## src/rtl/tcp_rx_header_parser_if.sv

```systemverilog
// Byte-stream bundle for the TCP RX header parser: valid/sof/eof framing,
// the segment byte and the (always-ready) back-pressure signal.
interface tcp_rx_header_parser_if;
  logic       in_vld;
  logic       in_sof;
  logic       in_eof;
  logic [7:0] in_byte;
  logic       in_rdy;

  modport master (output in_vld, in_sof, in_eof, in_byte, input in_rdy);
  modport slave  (input in_vld, in_sof, in_eof, in_byte, output in_rdy);
endinterface

```

## src/rtl/tcp_rx_header_parser.sv

```systemverilog
// Byte-serial TCP segment header parser.
// Extracts ports, seq/ack, window and flags, skips options per data offset,
// raises seg_vld plus port-match strobes for the control FSM and forwards
// payload bytes with one cycle of latency.
// Optional feature macro: TCP_RX_PORT_FILTER_EN -- when defined, segments
// whose destination port differs from local_port are drained silently
// (no seg_vld, strobes or payload); parsed fields still update.
module tcp_rx_header_parser #(
  parameter int MIN_HDR_BYTES = 20,
  parameter int MAX_HDR_BYTES = 60
) (
  input  logic                  clk,
  input  logic                  rst,
  tcp_rx_header_parser_if.slave rx,
  input  logic [15:0]           local_port,
  input  logic [15:0]           remote_port,
  output logic [15:0]           src_port_out,
  output logic [15:0]           dst_port_out,
  output logic [31:0]           seq_num_out,
  output logic [31:0]           ack_num_out,
  output logic [15:0]           window_out,
  output logic                  FIN_out,
  output logic                  SYN_out,
  output logic                  RST_out,
  output logic                  PSH_out,
  output logic                  ACK_out,
  output logic                  seg_vld,
  output logic                  SYN_port_vld,
  output logic                  ACK_port_vld,
  output logic                  pld_vld,
  output logic                  pld_last,
  output logic [7:0]            pld_byte,
  output logic                  hdr_err
);

  localparam int CNT_W = $clog2(MAX_HDR_BYTES);
  localparam logic [CNT_W-1:0] LAST_MIN_IDX = CNT_W'(MIN_HDR_BYTES - 1);
  localparam logic [3:0]       MIN_OFF      = 4'(MIN_HDR_BYTES / 4);

  typedef enum logic [2:0] {
    RX_IDLE,
    RX_HDR,
    RX_OPT,
    RX_PLD,
    RX_DRAIN
  } rx_state_e;

  rx_state_e        state_q, state_d;
  logic [CNT_W-1:0] cnt_q, cnt_d;

  // Shadow header fields, filled byte by byte while the header streams in.
  logic [15:0] src_q, src_d, dst_q, dst_d, win_q, win_d;
  logic [31:0] seq_q, seq_d, ack_q, ack_d;
  logic [3:0]  off_q, off_d;
  logic [4:0]  flags_q, flags_d;

  // Published fields, loaded only when a header completes.
  logic [15:0] src_out_q, src_out_d, dst_out_q, dst_out_d, win_out_q, win_out_d;
  logic [31:0] seq_out_q, seq_out_d, ack_out_q, ack_out_d;
  logic [4:0]  flags_out_q, flags_out_d;

  logic       seg_vld_q, seg_vld_d, syn_pv_q, syn_pv_d, ack_pv_q, ack_pv_d;
  logic       pld_vld_q, pld_vld_d, pld_last_q, pld_last_d, hdr_err_q, hdr_err_d;
  logic [7:0] pld_byte_q, pld_byte_d;

  logic             sof_new, hdr_active, done, err, pass, match;
  logic [CNT_W-1:0] idx, opt_end;

  assign rx.in_rdy = ~rst;

  // Next-state, field capture and output pulse generation.
  always_comb begin
    state_d     = state_q;
    cnt_d       = cnt_q;
    src_d       = src_q;
    dst_d       = dst_q;
    seq_d       = seq_q;
    ack_d       = ack_q;
    win_d       = win_q;
    off_d       = off_q;
    flags_d     = flags_q;
    src_out_d   = src_out_q;
    dst_out_d   = dst_out_q;
    seq_out_d   = seq_out_q;
    ack_out_d   = ack_out_q;
    win_out_d   = win_out_q;
    flags_out_d = flags_out_q;
    seg_vld_d   = 1'b0;
    syn_pv_d    = 1'b0;
    ack_pv_d    = 1'b0;
    pld_vld_d   = 1'b0;
    pld_last_d  = 1'b0;
    pld_byte_d  = pld_byte_q;
    done        = 1'b0;
    err         = 1'b0;
    pass        = 1'b1;
    match       = (dst_q == local_port);
    sof_new     = rx.in_vld & rx.in_sof;
    // A sof byte always restarts header parsing at byte 0, whatever the state.
    hdr_active  = sof_new | (state_q == RX_HDR);
    idx         = sof_new ? '0 : cnt_q;
    opt_end     = CNT_W'({off_q, 2'b00}) - CNT_W'(1);

    if (rx.in_vld) begin
      if (sof_new && state_q != RX_IDLE) err = 1'b1;
      if (hdr_active) begin
        cnt_d = idx + CNT_W'(1);
        case (idx)
          CNT_W'(0):  src_d[15:8]  = rx.in_byte;
          CNT_W'(1):  src_d[7:0]   = rx.in_byte;
          CNT_W'(2):  dst_d[15:8]  = rx.in_byte;
          CNT_W'(3):  dst_d[7:0]   = rx.in_byte;
          CNT_W'(4):  seq_d[31:24] = rx.in_byte;
          CNT_W'(5):  seq_d[23:16] = rx.in_byte;
          CNT_W'(6):  seq_d[15:8]  = rx.in_byte;
          CNT_W'(7):  seq_d[7:0]   = rx.in_byte;
          CNT_W'(8):  ack_d[31:24] = rx.in_byte;
          CNT_W'(9):  ack_d[23:16] = rx.in_byte;
          CNT_W'(10): ack_d[15:8]  = rx.in_byte;
          CNT_W'(11): ack_d[7:0]   = rx.in_byte;
          CNT_W'(12): off_d        = rx.in_byte[7:4];
          CNT_W'(13): flags_d      = rx.in_byte[4:0];
          CNT_W'(14): win_d[15:8]  = rx.in_byte;
          CNT_W'(15): win_d[7:0]   = rx.in_byte;
          default: ;
        endcase
        if (idx == LAST_MIN_IDX) begin
          if (off_q < MIN_OFF) begin
            err     = 1'b1;
            state_d = rx.in_eof ? RX_IDLE : RX_DRAIN;
          end else if (off_q == MIN_OFF) begin
            done = 1'b1;
          end else if (rx.in_eof) begin
            err     = 1'b1;
            state_d = RX_IDLE;
          end else begin
            state_d = RX_OPT;
          end
        end else if (rx.in_eof) begin
          err     = 1'b1;
          state_d = RX_IDLE;
        end else begin
          state_d = RX_HDR;
        end
      end else begin
        case (state_q)
          RX_OPT: begin
            cnt_d = cnt_q + CNT_W'(1);
            if (cnt_q == opt_end) begin
              done = 1'b1;
            end else if (rx.in_eof) begin
              err     = 1'b1;
              state_d = RX_IDLE;
            end
          end
          RX_PLD: begin
            pld_vld_d  = 1'b1;
            pld_last_d = rx.in_eof;
            pld_byte_d = rx.in_byte;
            if (rx.in_eof) state_d = RX_IDLE;
          end
          RX_DRAIN: if (rx.in_eof) state_d = RX_IDLE;
          default: ;
        endcase
      end
    end

    if (done) begin
      src_out_d   = src_q;
      dst_out_d   = dst_q;
      seq_out_d   = seq_q;
      ack_out_d   = ack_q;
      win_out_d   = win_q;
      flags_out_d = flags_q;
`ifdef TCP_RX_PORT_FILTER_EN
      pass = match;
`else
      pass = 1'b1;
`endif
      seg_vld_d = pass & ~err;
      syn_pv_d  = seg_vld_d & flags_q[1] & ~flags_q[4] & match;
      ack_pv_d  = seg_vld_d & flags_q[4] & ~flags_q[1] & match & (src_q == remote_port);
      state_d   = rx.in_eof ? RX_IDLE : (pass ? RX_PLD : RX_DRAIN);
    end

    hdr_err_d = err;
  end

  // State, counter, field and output registers.
  always_ff @(posedge clk) begin
    if (rst) begin
      state_q     <= RX_IDLE;
      cnt_q       <= '0;
      src_q       <= '0;
      dst_q       <= '0;
      seq_q       <= '0;
      ack_q       <= '0;
      win_q       <= '0;
      off_q       <= '0;
      flags_q     <= '0;
      src_out_q   <= '0;
      dst_out_q   <= '0;
      seq_out_q   <= '0;
      ack_out_q   <= '0;
      win_out_q   <= '0;
      flags_out_q <= '0;
      seg_vld_q   <= 1'b0;
      syn_pv_q    <= 1'b0;
      ack_pv_q    <= 1'b0;
      pld_vld_q   <= 1'b0;
      pld_last_q  <= 1'b0;
      pld_byte_q  <= '0;
      hdr_err_q   <= 1'b0;
    end else begin
      state_q     <= state_d;
      cnt_q       <= cnt_d;
      src_q       <= src_d;
      dst_q       <= dst_d;
      seq_q       <= seq_d;
      ack_q       <= ack_d;
      win_q       <= win_d;
      off_q       <= off_d;
      flags_q     <= flags_d;
      src_out_q   <= src_out_d;
      dst_out_q   <= dst_out_d;
      seq_out_q   <= seq_out_d;
      ack_out_q   <= ack_out_d;
      win_out_q   <= win_out_d;
      flags_out_q <= flags_out_d;
      seg_vld_q   <= seg_vld_d;
      syn_pv_q    <= syn_pv_d;
      ack_pv_q    <= ack_pv_d;
      pld_vld_q   <= pld_vld_d;
      pld_last_q  <= pld_last_d;
      pld_byte_q  <= pld_byte_d;
      hdr_err_q   <= hdr_err_d;
    end
  end

  assign src_port_out = src_out_q;
  assign dst_port_out = dst_out_q;
  assign seq_num_out  = seq_out_q;
  assign ack_num_out  = ack_out_q;
  assign window_out   = win_out_q;
  assign FIN_out      = flags_out_q[0];
  assign SYN_out      = flags_out_q[1];
  assign RST_out      = flags_out_q[2];
  assign PSH_out      = flags_out_q[3];
  assign ACK_out      = flags_out_q[4];
  assign seg_vld      = seg_vld_q;
  assign SYN_port_vld = syn_pv_q;
  assign ACK_port_vld = ack_pv_q;
  assign pld_vld      = pld_vld_q;
  assign pld_last     = pld_last_q;
  assign pld_byte     = pld_byte_q;
  assign hdr_err      = hdr_err_q;

endmodule

```

## src/flat_wrapper.sv

```systemverilog
// flat-port wrapper written by rule: the top's interface ports become plain ports
module tcp_rx_header_parser_flat 
#(
  parameter int MIN_HDR_BYTES = 20,
  parameter int MAX_HDR_BYTES = 60
)
  (clk, rst, local_port, remote_port, src_port_out, dst_port_out, seq_num_out, ack_num_out, window_out, FIN_out, SYN_out, RST_out, PSH_out, ACK_out, seg_vld, SYN_port_vld, ACK_port_vld, pld_vld, pld_last, pld_byte, hdr_err, rx_in_vld, rx_in_sof, rx_in_eof, rx_in_byte, rx_in_rdy);
  tcp_rx_header_parser_if rx_i ();
  input  logic clk;
  input  logic rst;
  input  logic [15:0] local_port;
  input  logic [15:0] remote_port;
  output logic [15:0] src_port_out;
  output logic [15:0] dst_port_out;
  output logic [31:0] seq_num_out;
  output logic [31:0] ack_num_out;
  output logic [15:0] window_out;
  output logic FIN_out;
  output logic SYN_out;
  output logic RST_out;
  output logic PSH_out;
  output logic ACK_out;
  output logic seg_vld;
  output logic SYN_port_vld;
  output logic ACK_port_vld;
  output logic pld_vld;
  output logic pld_last;
  output logic [7:0] pld_byte;
  output logic hdr_err;
  input wire logic [$bits(rx_i.in_vld)-1:0] rx_in_vld;
  input wire logic [$bits(rx_i.in_sof)-1:0] rx_in_sof;
  input wire logic [$bits(rx_i.in_eof)-1:0] rx_in_eof;
  input wire logic [$bits(rx_i.in_byte)-1:0] rx_in_byte;
  output wire logic [$bits(rx_i.in_rdy)-1:0] rx_in_rdy;
  assign rx_i.in_vld = rx_in_vld;
  assign rx_i.in_sof = rx_in_sof;
  assign rx_i.in_eof = rx_in_eof;
  assign rx_i.in_byte = rx_in_byte;
  assign rx_in_rdy = rx_i.in_rdy;
  tcp_rx_header_parser #(.MIN_HDR_BYTES(MIN_HDR_BYTES), .MAX_HDR_BYTES(MAX_HDR_BYTES)) u_core (.clk(clk), .rst(rst), .rx(rx_i), .local_port(local_port), .remote_port(remote_port), .src_port_out(src_port_out), .dst_port_out(dst_port_out), .seq_num_out(seq_num_out), .ack_num_out(ack_num_out), .window_out(window_out), .FIN_out(FIN_out), .SYN_out(SYN_out), .RST_out(RST_out), .PSH_out(PSH_out), .ACK_out(ACK_out), .seg_vld(seg_vld), .SYN_port_vld(SYN_port_vld), .ACK_port_vld(ACK_port_vld), .pld_vld(pld_vld), .pld_last(pld_last), .pld_byte(pld_byte), .hdr_err(hdr_err));
endmodule
```

## config.mk

```make
export PLATFORM = ihp-sg13g2
export DESIGN_NAME = tcp_rx_header_parser_flat
export DESIGN_NICKNAME = d
export VERILOG_FILES = /design/src/rtl/tcp_rx_header_parser_if.sv /design/src/rtl/tcp_rx_header_parser.sv /design/src/flat_wrapper.sv
export SDC_FILE = /design/constraint.sdc
export NUM_CORES = 1
export LEC_CHECK = 0
export BUFFER_PORTS_ARGS = -buffer_cell sg13g2_buf_2
export CELL_PAD_IN_SITES_DETAIL_PLACEMENT = 0
export CELL_PAD_IN_SITES_GLOBAL_PLACEMENT = 2
export CORE_MARGIN = 24
export CORE_UTILIZATION = 42
export DETAILED_ROUTE_END_ITERATION = 7
export PLACE_DENSITY = 0.95
export SYNTH_ARGS = -nofsm -noshare
export SYNTH_HDL_FRONTEND = slang
export SYNTH_SLANG_ARGS = --single-unit
```

## constraint.sdc

```tcl
create_clock -name clk -period 2.17 [get_ports clk]
set_input_delay 0.434 -clock clk [delete_from_list [all_inputs] [get_ports clk]]
set_output_delay 0.434 -clock clk [all_outputs]
set_load 0.005 [all_outputs]
```

==> run_results.csv, run 1 <==
group,metric,value,unit
placed_design,hpwl,42.6,mm
floorplan,tap_cells,0,
grt,grt_overflow,0,
pwr,power,11.3,mW
setup_path,cp.required,2.35,ns
timing,fin_skew,0.0104,ns
floorplan,placementRows,61,
clock_tree,cts_made_buffers,42,
route,first_iter_violations,622,
pwr,p_leak,1740,nW
setup_path,crit_path_start_kind,"register",
route,vias,10800,
run_status,outcome,"completed",
final_layout,antenna_cells,0,
setup_path,worstPathArrival,2.15,ns
logic_synthesis,syn_inst,1311,
timing,final.setup.tns,0,ns
clock_tree,cts_num_sinks,261,
placed_design,port_buffers,176,
timing,slew_violations,0,
clock_tree,cts_root_buf,"buf_8",
floorplan,fp.dieW,283,um
run,maxCapViolations,0,
grt,grt_usage,0.0869,
timing,hold_viol,0,
pwr,irDropWorstVdd,4.40,mV
floorplan,ioPinCount,177,
route,wl_per_cell,29.5,um
floorplan,dieArea,80200,um^2
grt,grt_max_degree,9,
timing,period_needed,1.98,ns
logic_synthesis,ys_dominant_reg_cell,"dfrbpq_1",
clock_tree,cts_resized,0,
setup_path,crit_path_end_kind,"register",
floorplan,die_y,283,um
timing,fmax,506,MHz
timing,fanout_violations,0,
clock_tree,cts_hold_buf,0,
logic_synthesis,avgSynthCellArea,17.7,um^2
clock_tree,clk_path_buf_depth,3,
grt,grt_pass1_vias,11400,
clock_tree,cts_tree,"done",
route,drcViolationCount,0,
route,dr.pass1.iters,4,
floorplan,placeableCoreArea,54100,um^2
route,viasPerCell,5.89,
route,wirelength,54.2,mm
logic_synthesis,synth_cell_types,30,
timing,maxSlewHeadroom,0.811,
placed_design,routabilityCongestion,0.524,
logic_synthesis,netlist_area,23200,um^2
final_layout,nets,1876,
logic_synthesis,synth_warnings,1,
clock_tree,cts_htree_levels,3,
pwr,power_density,397,nW/um^2
timing,finalSetupViolations,0,
worst_hold_path,hold_class,"reg -> reg",
logic_synthesis,ys_ff_latch,261,
clock_tree,clk_pin_slew,0.03,ns
setup_path,critPathMaxFanout,8,
setup_path,critical_path_class,"reg -> reg",
final_layout,drive_gt1_frac,0.137,
timing,rsz0062_at_grt,"no",
final_layout,area_growth,23.0,%
timing,min_period_over_period,0.912,
clock_tree,clk_latency,0.31,ns
grt,antenna_found_initial,0,
floorplan,start_util,0.429,
clock_tree,cts_setup_buffers,0,
timing,worst_pin_slew,0.474,ns
grt,grt_pass1_wl,81.5,mm
route,antenna_left,0,
logic_synthesis,yosysSeqAreaShare,0.551,
[cells by family after synthesis]
group                     after synthesis  share of synthesized area
other                                   1                   0.000313
muxes                                  38                     0.0297
DFF                                   261                      0.551
xor gates and xnor gates               38                     0.0238
and+or+nand+nor                       354                      0.141
AOI/OAI and AO/OA                     445                      0.175
buffers and inverters                 174                     0.0802
[through the flow]
step | setup WS [ns] | instance area, um^2 | hold WS, ns | std cells | util
finish | 0.192 | 28600 | 0.297 | 1837 | 0.528
global route | 0.0345 | 28600 | 0.312 | 1837 | 0.528
CTS | 0.229 | 28600 | 0.297 | 1837 | 0.528
detailed placement | 0.167 | 26500 | 0.290 | 1787 | 0.490
global placement | 0.159 | 26500 | 0.286 | 1787 | 0.490
floorplan | 0.633 | 25100 | 0.278 | 1571 | -
[power breakdown]
| group | total [mW] | internal, mW | switching (mW) |
|---|---|---|---|
| logic | 0.287 | 0.0810 | 0.206 |
| clock network | 4.50 | 3.00 | 1.49 |
| registers | 6.55 | 6.54 | 0.0114 |
| total | 11.3 | 9.62 | 1.71 |
[cell usage after synthesis (11+ instances only)]
cell / n / area [um^2]
o21ai_1: 216 / 1960
nand3_1: 206 / 1870
dfrbpq_1: 261 / 12800
buf_8: 21 / 495
xnor2_1: 21 / 305
xor2_1: 17 / 247
nand4_1: 16 / 174
buf_1: 79 / 573
nor2_1: 11 / 79.8
nand2_1: 27 / 196
a21oi_1: 226 / 2050
buf_4: 28 / 406
nor4_1: 14 / 152
buf_2: 38 / 345
mux2_1: 38 / 689
and2_1: 43 / 390
[final cells by class]
class / instances / area [um^2]
flip-flops and latches: 261 / 12800
multi-input cells: 875 / 8570
inverters: 8 / 43.5
fillers: 3082 / 25600
repair buffers: 382 / 3220
tie cells: 261 / 1890
clock buffers: 50 / 2050
[state kept, by name, indices dropped and copies added (netlist names), 3 cells and up]
name,cells
u_core.ack_num_out,32
u_core.ack_q,32
u_core.cnt_q,6
u_core.dst_port_out,16
u_core.dst_q,16
u_core.flags_out_q,5
u_core.flags_q,5
u_core.off_q,4
u_core.pld_byte,8
u_core.seq_num_out,32
u_core.seq_q,32
u_core.src_port_out,16
u_core.src_q,16
u_core.state_q,3
u_core.win_q,16
u_core.window_out,16
[critical path, cell delays in order (launching register included)]
cell	delay [ns]
dfrbpq_1	0.23
nand2b_1	0.15
o21ai_1	0.25
buf_1	0.20
buf_1	0.15
nand4_1	0.19
buf_1	0.24
buf_1	0.20
o21ai_1	0.14
a21oi_1	0.09
[placed cells by master, fill, tap and decap left out, drive strengths merged, types with 4 or more instances in the layout]
| cell type | instances |
|---|---|
| and2 | 43 |
| xor2 | 17 |
| nand4 | 16 |
| xnor2 | 21 |
| mux2 | 38 |
| nand3 | 206 |
| and4 | 5 |
| o21ai | 216 |
| a21oi | 227 |
| nand2 | 27 |
| nand2b | 4 |
| tiehi | 261 |
| dfrbpq | 261 |
| buf | 432 |
| nor4 | 15 |
| nor3 | 8 |
| inv | 8 |
| nor2b | 9 |
| nor2 | 11 |
[routing by layer]
| layer | routed length [um] | part of all wire | vias up | track usage |
|---|---|---|---|---|
| Metal1 | - | - | 5644 | - |
| Metal2 | 28400 | 0.52 | 4983 | 0.209 |
| Metal3 | 24700 | 0.46 | 175 | 0.145 |
| Metal4 | 1090 | 0.020 | 10 | 0 |
| Metal5 | 79 | 0.0015 | - | 0 |
[worst paths after layout]
path,end,cells past startpoint,startpoint,slack [ns]
max reg2reg,u_core.ack_q[15]$_SDFFE_PP0P_,9,u_core.state_q[2]$_SDFFE_PP0P_,0.19
min,u_core.ack_num_out[4]$_SDFFE_PP0P_,2,u_core.ack_num_out[4]$_SDFFE_PP0P_,0.30
min reg2reg,u_core.ack_num_out[4]$_SDFFE_PP0P_,2,u_core.ack_num_out[4]$_SDFFE_PP0P_,0.30
max,u_core.ack_q[15]$_SDFFE_PP0P_,9,u_core.state_q[2]$_SDFFE_PP0P_,0.19
Note: power is estimated with default switching activity, not from simulation.
==> run 2, diff against run 1 <==
==> constraint.sdc (replaced) <==
create_clock -name clk -period 2.17 [get_ports clk]
set_input_delay 0.434 -clock clk [delete_from_list [all_inputs] [get_ports clk]]
set_output_delay 0.434 -clock clk [all_outputs]
set_load 0.02 [all_outputs]
==> run 2 against run 1 <==
Non-clock buffer count grew 10; sequential share of layout area decreased by 0.20 points; global-route usage is 0.12 points higher; setup slack improved by 0.016 ns; flip-flop and latch count stayed put; clock skew fell by 0.0028 ns; hold slack lost 0.0021 ns; final cell count rose by 0.54%; die area unchanged; design area up 0.46%; critical path type unchanged; critical endpoint is now u_core.ack_q[23]$_SDFFE_PP0P_; highest routed layer is now Metal4.
==> run_results.csv, run 2 (synthesized netlist as in run 1, its figures left out) <==
group,metric,value,unit
pwr,power_density,395,nW/um^2
final_layout,antenna_cells,0,
clock_tree,cts_root_buf,"buf_8",
floorplan,ioPinCount,177,
timing,rsz0062_at_grt,"no",
grt,grt_usage,0.0882,
route,wl_per_cell,29.7,um
timing,fin_skew,0.00756,ns
final_layout,area_growth,23.5,%
clock_tree,clk_path_buf_depth,3,
worst_hold_path,worstHoldPathCells,2,
route,viasPerCell,5.88,
placed_design,place_ws,0.0935,ns
timing,hold_viol,0,
setup_path,critical_path_class,"reg -> reg",
floorplan,start_util,0.429,
final_layout,drive_gt1_frac,0.137,
grt,grt_max_degree,9,
clock_tree,cts_tree,"done",
floorplan,placementRows,61,
route,wirelength,54.9,mm
setup_path,cp.required,2.34,ns
grt,grt_pass1_vias,11500,
timing,final.setup.tns,0,ns
clock_tree,cts_num_sinks,261,
placed_design,placed_cell_area,26600,um^2
floorplan,fp.dieW,283,um
timing,fmax,510,MHz
timing,maxSlewHeadroom,0.836,
final_layout,postLayoutCellArea,28700,um^2
run,maxCapViolations,0,
grt,grt_overflow,0,
timing,fanout_violations,0,
clock_tree,cts_hold_buf,0,
setup_path,crit_path_end_kind,"register",
route,vias,10900,
clock_tree,cts_htree_levels,3,
pwr,p_leak,1740,nW
clock_tree,cts_made_buffers,42,
route,first_iter_violations,592,
run_status,outcome,"completed",
grt,antenna_found_initial,0,
timing,period_needed,1.96,ns
placed_design,hpwl,42.9,mm
timing,finalSetupViolations,0,
clock_tree,clk_pin_slew,0.03,ns
final_layout,nets,1886,
timing,worst_pin_slew,0.411,ns
setup_path,worst_r2r_path_depth,9,
floorplan,dieArea,80200,um^2
final_layout,final_cell_mix,"dfrbpq_1, tiehi, a21oi_1, o21ai_1, nand3_1",
route,drcViolationCount,0,
placed_design,port_buffers,176,
grt,grt_pass1_wl,82.8,mm
timing,slew_violations,0,
floorplan,tap_cells,0,
timing,fin_ws,0.207,ns
floorplan,die_y,283,um
timing,fin_hold_ws,0.295,ns
pwr,irDropWorstVdd,12.5,mV
clock_tree,clk_latency,0.30,ns
timing,min_period_over_period,0.904,
floorplan,placeableCoreArea,54100,um^2
setup_path,crit_path_start_kind,"register",
route,antenna_left,0,
final_layout,final_util,0.530,
setup_path,worstPathArrival,2.14,ns
placed_design,routabilityCongestion,0.523,
worst_hold_path,hold_class,"reg -> reg",
route,dr.pass1.iters,4,
setup_path,critPathMaxFanout,8,
==> run 2: cell count changes in the layout (fill, tap and decap cells not counted) <==
cell	change
buf_1	+8
buf_2	-3
buf_8	+3
buf_4	+2
==> run 2: final timing paths <==
kind	startpoint	end	slack (ns)
min reg2reg	u_core.seq_num_out[14]$_SDFFE_PP0P_	u_core.seq_num_out[14]$_SDFFE_PP0P_	0.29
max reg2reg	u_core.state_q[0]$_SDFFE_PP0P_	u_core.ack_q[23]$_SDFFE_PP0P_	0.21
min	u_core.seq_num_out[14]$_SDFFE_PP0P_	u_core.seq_num_out[14]$_SDFFE_PP0P_	0.29
max	u_core.state_q[0]$_SDFFE_PP0P_	u_core.ack_q[23]$_SDFFE_PP0P_	0.21
==> run 2: final cells by class <==
type	count	area, um^2
timing repair buffer	392	3350
clock buffer	50	2050
multi-input combinational	875	8570
inverter	8	43.5
tie	261	1890
fill	3067	25400
sequential	261	12800
==> run 2: through the flow <==
stage          total power [mW]  std cells
2_1_floorplan              6.78       1571
3_3_place_gp               6.88       1796
3_5_place_dp               6.88       1796
4_1_cts                    11.4       1846
5_1_grt                    11.6       1847
6_report                   11.3       1847
==> run 2: worst max-delay path, stage by stage (launching register included) <==
cell and delay (ns):
dfrbpq_1 0.26, nand2b_1 0.15, o21ai_1 0.22, buf_1 0.22, buf_1 0.14, nand4_1 0.20
buf_1 0.21, buf_1 0.19, o21ai_1 0.15, a21oi_1 0.10
==> run 2: layer usage <==
metal | wire [um] | share of wire | track usage | up-vias
Metal5 | 0 | 0 | 0 | -
Metal4 | 1510 | 0.028 | 0.00122 | 0
Metal3 | 25000 | 0.45 | 0.145 | 217
Metal2 | 28400 | 0.52 | 0.213 | 4983
Metal1 | - | - | - | 5659
==> run 2: report_power, final <==
group          total [mW]  switching [mW]  internal (mW)
Sequential           6.55          0.0114           6.54
Clock                4.50            1.49           3.00
Combinational       0.286           0.205         0.0805
==> run 2: timing repair <==
item                       CTS  global route
gates resized for setup      0             0
setup buffers                0             1
setup endpoints to repair    0             1
==> run 3, diff against run 2 <==
--- a/config.mk
+++ b/config.mk
@@ -11,7 +11,9 @@
 export CORE_MARGIN = 24
 export CORE_UTILIZATION = 42
 export DETAILED_ROUTE_END_ITERATION = 7
+export GPL_TIMING_DRIVEN = 0
 export PLACE_DENSITY = 0.95
+export SLEW_MARGIN = 20
 export SYNTH_ARGS = -nofsm -noshare
 export SYNTH_HDL_FRONTEND = slang
 export SYNTH_SLANG_ARGS = --single-unit
==> run 3 against run 2 <==
Register-to-register slack lost 0.08 ns; combinational power grew 17%; core utilization grew 1.8 points; critical path depth grew 2; critical path type unchanged; highest routed layer is now Metal5.
==> run_results.csv, run 3 (synthesized netlist as in run 1, its figures left out) <==
group,metric,value,unit
placed_design,hpwl,50.3,mm
pwr,seqPwrFrac,0.575,
setup_path,reg2reg_slack,0.12,ns
clock_tree,cts_hold_buf,0,
timing,final.setup.tns,0,ns
setup_path,crit_path_start_kind,"register",
final_layout,drive_gt1_frac,0.169,
clock_tree,clk_latency,0.32,ns
timing,min_period_over_period,0.943,
route,viasPerCell,6.04,
timing,hold_viol,0,
placed_design,routabilityCongestion,0.520,
setup_path,max_stage_delay,0.29,ns
pwr,power_switching,1.76,mW
floorplan,dieArea,80200,um^2
clock_tree,cts_tree,"done",
floorplan,fp.dieW,283,um
setup_path,critPathMaxFanout,8,
final_layout,final_cell_mix,"dfrbpq_1, tiehi, a21oi_1, o21ai_1, buf_2",
floorplan,placementRows,61,
timing,fin_skew,0.0150,ns
setup_path,critical_path_class,"reg -> reg",
timing,maxSlewHeadroom,0.791,
final_layout,nets,1956,
setup_path,cp.required,2.27,ns
pwr,switching_share,0.154,
timing,finalSetupViolations,0,
final_layout,antenna_cells,0,
grt,grt_pass1_wl,91.6,mm
pwr,irDropWorstVdd,9.32,mV
setup_path,worst_r2r_path_depth,11,
grt,antenna_found_initial,0,
floorplan,tap_cells,0,
placed_design,placed_cells,1861,
setup_path,critPathCapture,"u_core.ACK_port_vld$_SDFF_PP0_",
clock_tree,clk_path_buf_depth,3,
clock_tree,cts_made_buffers,42,
grt,grt_pass1_vias,11900,
timing,fmax,489,MHz
floorplan,die_y,283,um
grt,grt_overflow,0,
setup_path,worstPathArrival,2.15,ns
final_layout,area_growth,27.8,%
pwr,pwr-share-comb,0.029,
route,wl_per_cell,32.9,um
clock_tree,cts_num_sinks,261,
run_status,outcome,"completed",
setup_path,crit_slowest_cell,"nor4_1",
timing,worst_pin_slew,0.524,ns
route,first_iter_violations,681,
timing,fanout_violations,0,
setup_path,rr_endpoint,"u_core.ACK_port_vld$_SDFF_PP0_",
route,drcViolationCount,0,
grt,grt_usage,0.101,
timing,period_needed,2.05,ns
clock_tree,clk_pin_slew,0.03,ns
pwr,share_clk_of_total_power,0.396,
setup_path,crit_path_end_kind,"register",
route,wirelength,63.1,mm
grt,grt_max_degree,9,
worst_hold_path,hold_class,"reg -> reg",
timing,slew_violations,0,
route,vias,11600,
clock_tree,cts_htree_levels,3,
pwr,p_int,9.63,mW
final_layout,fin_cells,1917,
floorplan,placeableCoreArea,54100,um^2
final_layout,nFillCells,3027,
pwr,power_density,384,nW/um^2
floorplan,start_util,0.429,
route,dr.pass1.iters,4,
clock_tree,cts_root_buf,"buf_8",
setup_path,worstPathCellList,"buf_4 > buf_1 > nor2b_2 > and4_1 > buf_2 > and4_1 > buf_2 > buf_8 > buf_1 > a21oi_1 > nor4_1",
pwr,p_leak,1690,nW
placed_design,port_buffers,165,
run,maxCapViolations,0,
pwr,power,11.4,mW
setup_path,crit_start,"u_core.cnt_q[4]$_SDFFE_PP0P_",
timing,fin_hold_ws,0.295,ns
worst_hold_path,worstHoldPathCells,2,
floorplan,ioPinCount,177,
route,antenna_left,0,
setup_path,reg2reg_from,"u_core.cnt_q[4]$_SDFFE_PP0P_",
run 3: worst min path at each step:
stage | start | to
floorplan | u_core.flags_q[1]$_SDFFE_PP0P_ | u_core.SYN_port_vld$_SDFF_PP0_
global placement | u_core.seq_num_out[18]$_SDFFE_PP0P_ | u_core.seq_num_out[18]$_SDFFE_PP0P_
detailed placement | u_core.pld_byte[3]$_SDFFE_PP0P_ | u_core.pld_byte[3]$_SDFFE_PP0P_
CTS | u_core.pld_byte[3]$_SDFFE_PP0P_ | u_core.pld_byte[3]$_SDFFE_PP0P_
global route | u_core.dst_port_out[3]$_SDFFE_PP0P_ | u_core.dst_port_out[3]$_SDFFE_PP0P_
finish | u_core.seq_num_out[4]$_SDFFE_PP0P_ | u_core.seq_num_out[4]$_SDFFE_PP0P_
run 3: through the flow:
stage,utilization,cell area (um^2),setup WS [ns]
after floorplan,-,25100,0.633
after global routing,0.548,29700,-0.00190
after CTS,0.547,29600,0.0217
final,0.548,29700,0.123
after global placement,0.492,26600,0.275
after detailed placement,0.508,27500,-0.332
run 3: power by group through the flow:
stage               clock network [mW]  logic (mW)  registers, mW
finish                            4.51       0.336           6.54
global route                      4.70       0.368           6.54
CTS                               4.52       0.324           6.54
detailed placement                   0       0.323           6.60
global placement                     0       0.292           6.60
floorplan                            0       0.188           6.60
run 3: cell type report:
| type | count | area [um^2] | share of cell area |
|---|---|---|---|
| flip-flops and latches | 261 | 12800 | 0.431 |
| inverters | 8 | 45.4 | 0.00153 |
| repair buffers | 296 | 2500 | 0.0842 |
| multi-input cells | 875 | 8580 | 0.289 |
| clock buffers | 50 | 2050 | 0.0691 |
| plain buffers | 166 | 1820 | 0.0613 |
| tie cells | 261 | 1890 | 0.0638 |
run 3: per-layer routing:
metal	track usage	wire length [um]	up-vias
Metal4	0.00271	2740	4
Metal5	0	21	-
Metal2	0.245	32100	5375
Metal1	-	-	5810
Metal3	0.164	28200	389
run 3: worst max-delay path: cells and delay by family (launching register included):
family / cells / cell delay, ns
AO/OA/AOI/OAI: 1 / 0.17
AND/OR/NAND/NOR: 4 / 0.80
buffers and inverters: 6 / 0.70
flip-flops: 1 / 0.17
run 3: repair_timing:
action                     CTS  global route
hold endpoints to repair     0             0
setup buffers                1             5
setup endpoints to repair  111            96
gates resized for setup     10            13
pin swaps                    1             3
